$ cat src/rtl/mux_8to1_arbiter_pkg.sv
// Shared definitions for the 8:1 mux round-robin arbiter.
//   ARB_N / ARB_SEL_W : requester count and select-bus width
//   arb_state_e       : two-state controller encoding
//   arb_onehot        : index -> one-hot grant vector
package mux_8to1_arbiter_pkg;

   localparam int unsigned ARB_N     = 8;
   localparam int unsigned ARB_SEL_W = 3;
   localparam logic [7:0]  BEAT_MAX  = 8'hFF;

   typedef enum logic {
      ARB_IDLE  = 1'b0,
      ARB_GRANT = 1'b1
   } arb_state_e;

   function automatic logic [ARB_N-1:0] arb_onehot(input logic [ARB_SEL_W-1:0] idx);
      return {{(ARB_N-1){1'b0}}, 1'b1} << idx;
   endfunction

endpackage

$ cat src/rtl/rr_pick_8.sv
// Rotating priority encoder: finds the first set request scanning upward from
// the pointer, wrapping 7 -> 0.
//   i_req [7:0] : request vector
//   i_ptr [2:0] : highest-priority index
//   o_any       : at least one request set
//   o_idx [2:0] : winning index (0 when o_any is low)
module rr_pick_8
   import mux_8to1_arbiter_pkg::*;
(
   input  logic [ARB_N-1:0]     i_req,
   input  logic [ARB_SEL_W-1:0] i_ptr,
   output logic                 o_any,
   output logic [ARB_SEL_W-1:0] o_idx
);

   logic w_found;

   always_comb begin
      o_any   = |i_req;
      o_idx   = '0;
      w_found = 1'b0;
      for (int i = 0; i < ARB_N; i++) begin
         // 3-bit addition wraps naturally past index 7
         if (!w_found && i_req[i_ptr + ARB_SEL_W'(i)]) begin
            o_idx   = i_ptr + ARB_SEL_W'(i);
            w_found = 1'b1;
         end
      end
   end

endmodule

$ cat src/rtl/mux_8to1_arbiter.sv
// Round-robin arbiter and sequencer driving the select bus of a shared 8:1 mux.
// Grants one requester at a time, counts accepted beats and forces rotation
// after MAX_HOLD beats (0 = unlimited).
//   i_clk, i_rst_n   : clock, async active-low reset
//   i_req [7:0]      : per-requester request, held for the whole burst
//   i_out_ready      : downstream accepts the current beat
//   o_sel [2:0]      : mux select (owner index; keeps last owner while idle)
//   o_gnt [7:0]      : one-hot grant, zero when idle
//   o_out_valid      : current mux output is a valid beat from the owner
//   o_beat_cnt [7:0] : beats accepted in the current grant (saturating)
module mux_8to1_arbiter
   import mux_8to1_arbiter_pkg::*;
#(
   parameter int unsigned MAX_HOLD = 16
) (
   input  logic                 i_clk,
   input  logic                 i_rst_n,
   input  logic [ARB_N-1:0]     i_req,
   input  logic                 i_out_ready,
   output logic [ARB_SEL_W-1:0] o_sel,
   output logic [ARB_N-1:0]     o_gnt,
   output logic                 o_out_valid,
   output logic [7:0]           o_beat_cnt
);

   localparam bit         HOLD_EN  = (MAX_HOLD != 0);
   localparam logic [7:0] HOLD_LIM = 8'(MAX_HOLD);

   arb_state_e           r_state;
   logic [ARB_N-1:0]     r_gnt;
   logic [ARB_SEL_W-1:0] r_sel;
   logic [ARB_SEL_W-1:0] r_ptr;
   logic [7:0]           r_beat_cnt;

   logic                 w_any;
   logic [ARB_SEL_W-1:0] w_idx;
   logic                 w_accept;
   logic [7:0]           w_cnt_next;
   logic                 w_release;

   rr_pick_8 u_pick (
      .i_req (i_req),
      .i_ptr (r_ptr),
      .o_any (w_any),
      .o_idx (w_idx)
   );

   // Only output not taken straight from a register: follows the owner's request
   assign o_out_valid = (r_state == ARB_GRANT) & i_req[r_sel];
   assign w_accept    = o_out_valid & i_out_ready;
   assign w_cnt_next  = (r_beat_cnt == BEAT_MAX) ? BEAT_MAX : r_beat_cnt + 8'd1;
   // Owner drop and limit-reaching beat in the same cycle yield a single release
   assign w_release   = ~i_req[r_sel] | (HOLD_EN & w_accept & (w_cnt_next == HOLD_LIM));

   always_ff @(posedge i_clk or negedge i_rst_n) begin
      if (!i_rst_n) begin
         r_state    <= ARB_IDLE;
         r_gnt      <= '0;
         r_sel      <= '0;
         r_ptr      <= '0;
         r_beat_cnt <= '0;
      end else if (r_state == ARB_IDLE) begin
         if (w_any) begin
            r_state    <= ARB_GRANT;
            r_gnt      <= arb_onehot(w_idx);
            r_sel      <= w_idx;
            r_ptr      <= w_idx + 3'd1;
            r_beat_cnt <= '0;
         end
      end else begin
         if (w_release) begin
            r_state    <= ARB_IDLE;
            r_gnt      <= '0;
            r_beat_cnt <= '0;
         end else if (w_accept) begin
            r_beat_cnt <= w_cnt_next;
         end
      end
   end

   assign o_gnt      = r_gnt;
   assign o_sel      = r_sel;
   assign o_beat_cnt = r_beat_cnt;

endmodule

$ cat config.mk
export PLATFORM = ihp-sg13g2
export DESIGN_NAME = mux_8to1_arbiter
export DESIGN_NICKNAME = d
export VERILOG_FILES = /design/src/rtl/mux_8to1_arbiter_pkg.sv /design/src/rtl/rr_pick_8.sv /design/src/rtl/mux_8to1_arbiter.sv
export SDC_FILE = /design/constraint.sdc
export NUM_CORES = 1
export LEC_CHECK = 0
export BUFFER_PORTS_ARGS = -buffer_cell sg13g2_buf_4
export CAP_MARGIN = 30
export CORE_AREA = 22 22 111 114
export CTS_CLUSTER_DIAMETER = 40
export DETAILED_ROUTE_END_ITERATION = 12
export DIE_AREA = 0 0 133 136
export MAX_ROUTING_LAYER = Metal4
export PLACE_DENSITY = 0.68
export SLEW_MARGIN = 40
export SYNTH_ARGS = -nofsm -noshare
export SYNTH_HDL_FRONTEND = slang
export SYNTH_HIERARCHICAL = 1
export SYNTH_SLANG_ARGS = --single-unit
$ cat constraint.sdc
create_clock -name i_clk -period 4.15 [get_ports i_clk]
set_clock_uncertainty 0.05 [all_clocks]
set_input_delay 0 -clock i_clk [delete_from_list [all_inputs] [get_ports i_clk]]
set_output_delay 0 -clock i_clk [all_outputs]
set_load 0.01 [all_outputs]
==> metrics, run 1 <==
status finished clean; crit path time final ~2.4 ns; Metal4 WL a little under 300 um; IR drop worst, VDD roughly 2.9 mV; clock share of power under 10%; final setup violation count 0; sequential fraction of the synthesis area a little under a third; 1st-pass router iterations 4; Static Leak 0.2602 uW; Top cell by count, worst path nor3_1; DP Worst Slack between 1.5 and 2 ns; io pins 31; # port buffers 30; post_cts resized 0; deepest clock path buffer count 2; internal power ~870 uW; Clock Sinks 23; largest net degree at the start of global routing 9; initial antenna violation count 0; mean post-synth cell area 14.83 sq um; DP Area roughly 4100 sq um; detailed-routed wire length on Metal3 about 3.2 mm; Max H-tree Level 2; cts bufs inserted 5; Slew HR 84.61%; switching part of the total ~39%; slowest CP cell o21ai_1; RSZ-0062 raised after global routing false; Clk pin slew, worst setup/hold paths ~0.050 ns; Crit Path Max Fanout 8; top_reg_cell synth dfrbpq_1; TNS Setup 0 ns; post-route ant nets 0; startpoint types flop; WL Metal2 3.999 mm; gpl congestion between 0.6 and 0.7; die height between 100 and 150 um; area of the multi-input gates around 2400 sq um; Pins Over Slew Limit 0; post-synthesis cell type count 34; post-route insts no fill just under 300; P per Cell Area ~340 nW/um^2; worst-path cell chain buf_1, buf_1, mux2_1, nor3_1, or3_1, nand4_1, nor3_1, nor4_1, o21ai_1, nand2b_1, nor3_1, mux2_1; Finished Cell Area ~4200 sq um; share of cells above drive strength 1 between 10% and 20%; critical path type reg -> reg; vias per std cell 6.779; Clock Latency Late Sink around 0.2 ns; Remaining DRCs 0; pins over their fanout limit 0; Worst Path Required 4.18 ns; CTS tree built; Initial Util between 40% and 50%; post-DP HPWL roughly 6.0 mm; dpl cells between 200 and 300; Tot Pwr 1429 uW; Crit. End Element flop; Fin. Hold Viols 0; global-route wire length before repair 12.19 mm; Inserted Diodes 0; Hold Path Class in -> reg; area grow syn2layout 13.89%; final worst-path cycle share between 50% and 60%; Synthesis Warnings 4; Sequential Power Share a little under a third; Fill cells approximately 480; number of synthesized register bits 23; Post-Synthesis Cells around 250; Sequential cell area roughly 1100 sq um; Worst Path Arrival 2.47 ns; core area between 8000 and 9000 sq um; vias in the first global route roughly 2000; Post-Route WL 7.487 mm; fin worst setup slack around 1.7 ns; GRT Util Overall under 10%; Clock Root Buffer buf_4; Worst Max-Slew Pin Slew just under 0.4 ns; die area between 15000 and 20000 sq um; Tap Count 0; row count 24; syn nets between 200 and 300; Chip Width around 130 um; f_max 409.5 MHz; Sw Pwr 557.3 uW; global route overflow 0; Net count, final between 300 and 400; Via Count ~2000; Synth Cell Area approximately 3700 sq um; max-cap violations 0; Iteration-0 DRC Markers roughly 110; combinational group share of total power around 62%; CP max stage delay 0.30 ns; Routed wire per std cell roughly 25 um
==> power by group through the flow <==
stage,Clock (uW),Sequential [uW],Combinational (uW)
3_5_place_dp,0,459,873
2_1_floorplan,0,455,688
4_1_cts,97.8,455,880
5_1_grt,105,462,955
6_report,94.7,454,881
3_3_place_gp,0,457,866
==> flip-flops by register name, indices dropped and copies added, names as in the netlist <==
| signal | flops |
|---|---|
| o_gnt | 8 |
| o_beat_cnt | 8 |
| r_ptr | 3 |
| r_state | 1 |
| o_sel | 3 |
==> synthesized netlist by cell type, drive strengths merged, types with 3 or more instances <==
cell / number / share of area, %
mux2: 26 / 13
o21ai: 25 / 6.1
dfrbpq: 23 / 30
nor3: 23 / 6.0
nand2: 21 / 4.1
nor2: 16 / 3.1
buf: 13 / 4.3
nor2b: 12 / 3.0
a21oi: 10 / 2.6
nand3: 10 / 2.4
inv: 9 / 1.3
and2: 8 / 1.9
a22oi: 7 / 2.0
nand2b: 7 / 1.7
nor4: 7 / 2.6
mux4: 6 / 6.1
or2: 6 / 1.5
and4: 5 / 1.9
nand4: 4 / 1.2
a221oi: 3 / 1.2
==> critical path, delay by kind of cell, from the launching register on <==
family	cells	cell delay, ns
simple gates	7	0.94
buf+inv	2	0.44
mux	2	0.33
compound gates	1	0.30
flops	1	0.25
==> area by class of cell <==
| type | count | share of cell area [%] |
|---|---|---|
| multi-input cells | 206 | 56.31 |
| flip-flops and latches | 23 | 26.57 |
| repair buffers | 50 | 14.12 |
| clock buffers | 5 | 1.712 |
| inverters | 9 | 1.155 |
| clock inverters | 1 | 0.1284 |
==> kinds of logic after synthesis <==
group	share of synthesized area (%)
AO/OA/AOI/OAI	12.23
XOR/XNOR	1.560
buffers and inverters	5.605
flip-flops	30.27
multiplexers	19.01
AND/OR/NAND/NOR	31.34
==> layer usage <==
| metal | GRT usage, % | up-vias | part of all wire, % |
|---|---|---|---|
| Metal5 | - | - | 0 |
| Metal4 | 0 | 0 | 4.0 |
| Metal3 | 8.854 | 57 | 43 |
| Metal2 | 15.42 | 912 | 53 |
| Metal1 | - | 1024 | - |
==> cell usage in the layout (no fill, tap or decap), drive strengths merged <==
cell type / netlist / routed
o21ai: 25 / 25
mux4: 6 / 6
or4: 2 / 2
xnor2: 2 / 2
xor2: 2 / 2
buf: 13 / 53
nand2: 21 / 21
or2: 6 / 6
and2: 8 / 8
a21o: 1 / 1
a21oi: 10 / 10
and4: 5 / 5
nor4: 7 / 7
mux2: 26 / 26
or3: 1 / 1
nand4: 4 / 4
nor2b: 12 / 12
and3: 2 / 2
dfrbpq: 23 / 23
nor2: 16 / 16
nand3: 10 / 10
a22oi: 7 / 7
nor3: 23 / 23
nand2b: 7 / 7
inv: 9 / 10
a221oi: 3 / 3
dlygate4sd3: 0 / 2
==> timing repair <==
item | 4_1_cts | 5_1_grt
hold buffers | 2 | 0
setup buffers | 0 | 0
hold endpoints to repair | 3 | 0
==> per-stage QoR <==
step | hold WS [ns] | util, %
after floorplan | 0.04701 | -
after global placement | 0.1356 | 51.26
after detailed placement | 0.1383 | 51.26
after CTS | 0.1492 | 52.64
after global routing | 0.1743 | 52.64
final | 0.1602 | 52.64
==> final timing paths <==
path | from | endpoint | slack, ns | cells after the start
worst max-delay path | r_ptr[1] | o_gnt[4] | 1.71 | 12
worst min-delay path | i_req[7] | r_state | 0.16 | 5
worst max register to register | r_ptr[1] | o_gnt[4] | 1.71 | 12
worst min register to register | o_beat_cnt[3] | o_beat_cnt[3] | 0.27 | 2
max in group asynchronous | i_rst_n | o_gnt[7] | 3.46 | 3
min in group asynchronous | i_rst_n | o_beat_cnt[5] | 0.31 | 2
Note: power is estimated with default switching activity, not from simulation.
==> run 2, diff against run 1 <==
--- a/config.mk
+++ b/config.mk
@@ -5,14 +5,15 @@
 export SDC_FILE = /design/constraint.sdc
 export NUM_CORES = 1
 export LEC_CHECK = 0
+export ABC_AREA = 1
 export BUFFER_PORTS_ARGS = -buffer_cell sg13g2_buf_4
 export CAP_MARGIN = 30
-export CORE_AREA = 22 22 111 114
+export CORE_AREA = 22 22 109 112
 export CTS_CLUSTER_DIAMETER = 40
 export DETAILED_ROUTE_END_ITERATION = 12
-export DIE_AREA = 0 0 133 136
+export DIE_AREA = 0 0 131 134
 export MAX_ROUTING_LAYER = Metal4
-export PLACE_DENSITY = 0.68
+export PLACE_DENSITY = 0.71
 export SLEW_MARGIN = 40
 export SYNTH_ARGS = -nofsm -noshare
 export SYNTH_HDL_FRONTEND = slang
==> constraint.sdc (replaced) <==
create_clock -name i_clk -period 2.2 [get_ports i_clk]
set_clock_uncertainty 0.05 [all_clocks]
set_input_delay 0 -clock i_clk [delete_from_list [all_inputs] [get_ports i_clk]]
set_output_delay 0 -clock i_clk [all_outputs]
set_load 0.01 [all_outputs]
==> run 2 against run 1 <==
Net effect: synthesized cell count grew 23%; final cell count grew 22%; die area shrank 3.0%; critical path type unchanged; largest power group unchanged; highest routed layer unchanged.
==> metrics, run 2 <==
Synth Cell Area 3580 sq um (-3.8%); Commonest cells post-synth 91 x nand2_1, 40 x nand3_1, 37 x nor2_1; Worst R2R Setup Slack 0.22 ns (-1.49 ns); core area 7553 sq um (-6.2%); Worst Setup EP o_gnt[6]; largest net degree at the start of global routing 9 (unchanged); fin worst setup slack 0.2164 ns (-1.492 ns); Via Count 1972 (-1.1%); Fin. Hold Viols 0 (unchanged); Tap Count 0 (unchanged); Crit Path Max Fanout 5 (-3); area grow syn2layout 15.86%; number of synthesized register bits 23 (unchanged); cts bufs inserted 5 (unchanged); most common cell after layout, fill and taps aside nand2_1; post-synthesis cell type count 28 (-18%); CP max stage delay 0.23 ns (-0.07 ns); syn nets 320 (+22%); status finished clean; Clock Root Buffer buf_4; Crit. End Element flop; routing usage on Metal3 8.781% (-0.073 points); critical path type reg -> reg; Max H-tree Level 2 (unchanged); Worst Path Arrival 2.01 ns (-0.46 ns); crit path time final 1.984 ns (-0.4582 ns); Chip Width 131 um (-1.5%); gpl congestion 0.6164 (-0.19%); io pins 31 (unchanged); row count 23 (-4.2%); Clk pin slew, worst setup/hold paths 0.05 ns (about the same); Inserted Diodes 0 (unchanged); worst-path cell chain buf_1, inv_1, nand3_1, nand2_1, nor2_1, nor2_2, nand3_1, nor3_2, nand3_1, nand3_1, nand2_1, nand2_1, inv_1, nor3_1, nand3_1, nand2_1; reg2reg start r_ptr[1]; top_reg_cell synth dfrbpq_1; sequential fraction of the synthesis area 31.47% (+1.2 points); CTS tree built; most used routing layer Metal2; slowest CP cell dfrbpq_1; Pins Over Slew Limit 0 (unchanged); GRT Util Overall 7.693% (-0.48 points); DP Worst Slack 0.1841 ns (-1.558 ns); Hold Path Class in -> reg; post-DP HPWL 5.669 mm (-4.8%); die area 17550 sq um (-3.0%); Slew HR 89.10% (+4.5 points); Initial Util 47.39% (+1.2 points); WP buf/inv 3 (+1); Synthesis Warnings 4 (unchanged); initial antenna violation count 0 (unchanged); P per Cell Area 658.8 nW/um^2 (+95%); DP Area 4030 sq um (-2.4%); 1st-pass router iterations 7 (+3); final worst-path cycle share 90.16% (+31 points); synth top area cells dfrbpq_1 31%, nand2_1 18%, nand3_1 10%, nor2_1 7.5%, inv_1 5.3%; cell count along the critical path 16 (+4); highest-count cells in the layout ignoring fill and taps 89 x nand2_1, 40 x nand3_1, 37 x nor2_1; cell family with the largest share of critical-path delay simple AND/OR/NAND/NOR gates; Clock Latency Late Sink 0.19 ns (about the same); Worst Path Required 2.22 ns (-1.96 ns); Clock Sinks 23 (unchanged); GR Util Metal2 13.91% (-1.5 points); Remaining DRCs 0 (unchanged); # port buffers 30 (unchanged); Setup crit start r_ptr[1]; Top cell by count, worst path nand3_1; Reg-to-Reg End o_gnt[6]; deepest clock path buffer count 2 (unchanged); post-route ant nets 0 (unchanged); Fill cells 470 (-1.5%); worst hold slack 0.1737 ns (+0.01350 ns); vias in the first global route 2020 (-1.1%); vias per std cell 5.508 (-19%); die height 134 um (-1.5%); global route overflow 0 (unchanged); f_max 504.1 MHz (+23%); final setup violation count 0 (unchanged); Finished Cell Area 4148 sq um (-2.2%); IR drop worst, VDD 9.493 mV (+230%); pins over their fanout limit 0 (unchanged); top-count cell post-synth nand2_1; Synth area leader dfrbpq_1; max-cap violations 0 (unchanged); Routed wire per std cell 19.07 um (-25%); top cell type's share of synthesized area 31.47% (+1.2 points); startpoint types flop; Iteration-0 DRC Markers 62 (-46%); Static Leak 0.2285 uW (-12%); GR Metal4 Demand/Resource 0% (unchanged); global-route wire length before repair 11.35 mm (-6.9%); Worst Max-Slew Pin Slew 0.2732 ns (-0.1126 ns); r2r worst-path depth 16 (+4); share of cells above drive strength 1 17.04% (+1.7 points); Post-Synthesis Cells 309 (+23%); mean post-synth cell area 11.59 sq um (-22%); Net count, final 370 (+21%); Post-Route WL 6.828 mm (-8.8%)
## run 2: where the power goes
| part | switching [uW] | total, uW | internal [uW] |
|---|---|---|---|
| clock network | 90.6 | 176 | 85.2 |
| registers | 95.1 | 860 | 765 |
| logic | 1030 | 1700 | 668 |
## run 2: logic make-up (layout without fill, tap and decap cells)
kind of cell,after synthesis,after routing,synth area share [%]
buf+inv,41,90,8.464
xor+xnor,13,13,5.271
compound gates,22,22,6.082
simple gates,210,210,48.71
flops,23,23,31.47
## run 2: through the flow
step | TNS (ns) | total power (uW) | utilization (%) | std cells
floorplan | 0 | 2142 | - | 309
global placement | 0 | 2515 | 53.35 | 350
detailed placement | 0 | 2523 | 53.35 | 350
CTS | 0 | 2705 | 54.60 | 357
global route | -0.005499 | 2983 | 54.91 | 358
finish | 0 | 2732 | 54.91 | 358
## run 2: cell type report
cell class / count / area, sq um / area share, %
Multi-Input combinational cell: 245 / 2163 / 52.14
Sequential cell: 23 / 1129 / 27.21
Timing Repair Buffer: 47 / 569.7 / 13.74
Inverter: 37 / 208.7 / 5.031
Clock buffer: 5 / 72.58 / 1.750
Clock inverter: 1 / 5.443 / 0.1312
## run 2: worst min path at each step
stage                            from       endpoint  slack (ns)  cells after the start
after floorplan               i_rst_n  o_beat_cnt[0]        0.05                      0
after global placement        i_rst_n  o_beat_cnt[6]        0.13                      1
after detailed placement      i_rst_n  o_beat_cnt[6]        0.13                      1
after CTS                 i_out_ready  o_beat_cnt[3]        0.17                      5
after global routing      i_out_ready  o_beat_cnt[3]        0.20                      5
final                     i_out_ready  o_beat_cnt[3]        0.17                      5
## run 2: what timing repair did
action / CTS / global route
endpoints found under the hold margin: 1 / 0
endpoints found under the setup margin: 0 / 9
hold buffers: 1 / 0
resized for setup: 0 / 5
setup buffers: 0 / 1
## run 2: worst register-to-register path, stage by stage (launching register included)
cell      delay (ns)
dfrbpq_1        0.23
buf_1           0.13
inv_1           0.11
nand3_1         0.10
nand2_1         0.07
nor2_1          0.06
nor2_2          0.10
nand3_1         0.13
nor3_2          0.12
nand3_1         0.15
nand3_1         0.07
nand2_1         0.05
nand2_1         0.12
inv_1           0.08
nor3_1          0.14
nand3_1         0.11
nand2_1         0.04
## run 2: layer usage
metal / vias up / wire, um
Metal4: 0 / 103
Metal5: - / 0
Metal1: 1096 / -
Metal2: 851 / 3730
Metal3: 25 / 2994
==> run 3, diff against run 2 <==
--- a/config.mk
+++ b/config.mk
@@ -5,13 +5,12 @@
 export SDC_FILE = /design/constraint.sdc
 export NUM_CORES = 1
 export LEC_CHECK = 0
-export ABC_AREA = 1
 export BUFFER_PORTS_ARGS = -buffer_cell sg13g2_buf_4
 export CAP_MARGIN = 30
-export CORE_AREA = 22 22 109 112
+export CORE_AREA = 22 22 111 114
 export CTS_CLUSTER_DIAMETER = 40
 export DETAILED_ROUTE_END_ITERATION = 12
-export DIE_AREA = 0 0 131 134
+export DIE_AREA = 0 0 133 136
 export MAX_ROUTING_LAYER = Metal4
 export PLACE_DENSITY = 0.71
 export SLEW_MARGIN = 40
==> run 3 against run 2 <==
Net effect: cell area increased by 4.5%; die area increased by 3.0%; flip-flop and latch count unchanged; largest cell class unchanged; largest power group unchanged; highest routed layer unchanged.
==> metrics, run 3 (synthesis results as in run 1) <==
GRT Util Overall 8.347% (+0.65 points); Initial Util 46.22% (-1.2 points); worst hold path startpoint i_req[7]; WL Metal2 4.171 mm (+12%); fin util 53.83% (-1.1 points); Hold Path Class in -> reg; Clock Sinks 23 (unchanged); most common cell after layout, fill and taps aside buf_4; P per Cell Area 645.5 nW/um^2 (-2.0%); Clock Latency Late Sink 0.19 ns (about the same); f_max 488.8 MHz (-3.0%); row count 24 (+4.3%); largest net degree at the start of global routing 9 (unchanged); reg2reg start r_ptr[2]; Worst Path Arrival 2.07 ns (+0.06 ns); global route overflow 0 (unchanged); Max H-tree Level 2 (unchanged); CTS tree built; die area 18090 sq um (+3.0%); Net count, final 314 (-15%); Clk pin slew, worst setup/hold paths 0.04 ns (about the same); Tap Count 0 (unchanged); post-route ant nets 0 (unchanged); final setup violation count 0 (unchanged); Worst Path Required 2.22 ns (about the same); initial antenna violation count 0 (unchanged); Via Count 2010 (+1.9%); fin worst setup slack 0.1540 ns (-0.06239 ns); DP Worst Slack 0.02066 ns (-0.1635 ns); Worst R2R Setup Slack 0.15 ns (-0.06 ns); slowest CP cell and4_2; startpoint types flop; global-route wire length before repair 12.33 mm (+8.6%); gpl congestion 0.6339 (+2.8%); detailed-routed wire length on Metal3 3.170 mm (+5.9%); Post-Route WL 7.714 mm (+13%); Fin. Hold Viols 0 (unchanged); CP max stage delay 0.27 ns (+0.04 ns); 1st-pass router iterations 4 (-3); r2r worst-path depth 12 (-4); Metal4 WL 373 um (+260%); Clock Root Buffer buf_4; worst-path cell chain buf_2, buf_1, nor2b_1, a22oi_1, nand2_2, nor4_1, o21ai_1, nand3_1, and4_2, nand2_1, nor3_1, mux2_1; Static Leak 0.2581 uW (+13%); Iteration-0 DRC Markers 114 (+84%); dpl cells 293 (-16%); io pins 31 (unchanged); DP Area 4184 sq um (+3.8%); cts bufs inserted 5 (unchanged); crit path time final 2.046 ns (+0.06239 ns); area grow syn2layout 16.47%; Chip Width 133 um (+1.5%); share of cells above drive strength 1 17.88% (+0.84 points); post-DP HPWL 6.168 mm (+8.8%); final worst-path cycle share 93.00% (+2.8 points); max-cap violations 0 (unchanged); Setup crit start r_ptr[2]; Inserted Diodes 0 (unchanged); Reg-to-Reg End o_gnt[6]; Pins Over Slew Limit 0 (unchanged); deepest clock path buffer count 2 (unchanged); Crit Path Max Fanout 8 (+3); highest-count cells in the layout ignoring fill and taps 36 x buf_4, 25 x o21ai_1, 22 x dfrbpq_1; Finished Cell Area 4336 sq um (+4.5%); # port buffers 30 (unchanged); status finished clean; Slew HR 89.56% (+0.46 points); IR drop worst, VDD 7.286 mV (-23%); Worst Setup EP o_gnt[6]; Remaining DRCs 0 (unchanged); die height 136 um (+1.5%); critical path type reg -> reg; pins over their fanout limit 0 (unchanged); Routed wire per std cell 25.54 um (+34%); post-route insts no fill 302 (-16%); Crit. End Element flop; vias in the first global route 2002 (-0.89%); Worst Max-Slew Pin Slew 0.2617 ns (-0.01144 ns); core area 8056 sq um (+6.7%); vias per std cell 6.656 (+21%)
## run 3: changes by cell type in the layout (fill, tap and decap cells not counted), moves of 9 or more
cell	delta
nand2_1	-69
nand3_1	-30
inv_1	-26
mux2_1	+21
nor2_1	-21
o21ai_1	+17
nor3_1	+14
nor2b_1	+9
## run 3: where the power goes
part	internal, uW	switching, uW
Clock	85.1	88.5
Combinational	874	892
Sequential	768	90.4
Total	1730	1070
## run 3: critical path, delay by kind of cell, from the launching register on
family	cells	cell delay, ns
and+or+nand+nor	7	0.96
buffers and inverters	2	0.32
AOI/OAI and AO/OA	2	0.25
DFF	1	0.24
muxes	1	0.12
## run 3: routing by layer
layer / vias to the layer above / part of all wire (%) / global-route usage, %
Metal5: - / 0 / -
Metal4: 0 / 4.8 / 0
Metal3: 68 / 41 / 8.227
Metal2: 896 / 54 / 16.86
Metal1: 1046 / - / -
## run 3: area by class of cell
class / instances / area, sq um
Fill cell: 461 / 3720
Multi-Input combinational cell: 206 / 2395
Sequential cell: 23 / 1129
Timing Repair Buffer: 58 / 685.8
Clock buffer: 5 / 72.58
Inverter: 9 / 48.99
Clock inverter: 1 / 5.443
## run 3: timing repair
action,CTS,global route
endpoints found under the setup margin,2,10
hold buffers,2,0
resized for setup,0,7
endpoints found under the hold margin,2,0
pin swaps,1,1
setup buffers,1,0
## run 3: per-stage QoR
step	hold slack [ns]	TNS [ns]	total power [uW]
4_1_cts	0.1798	0	2786
2_1_floorplan	0.04701	0	2157
6_report	0.1763	0	2799
5_1_grt	0.2065	-0.0004350	3003
3_3_place_gp	0.1341	0	2515
3_5_place_dp	0.1354	0	2554
## run 3: worst min path at each step
stage          depth (start not counted)             to  slack (ns)
4_1_cts                                6  o_beat_cnt[7]        0.18
5_1_grt                                6  o_beat_cnt[7]        0.21
3_5_place_dp                           1  o_beat_cnt[7]        0.14
6_report                               6  o_beat_cnt[7]        0.18
3_3_place_gp                           1  o_beat_cnt[7]        0.13
2_1_floorplan                          0  o_beat_cnt[0]        0.05
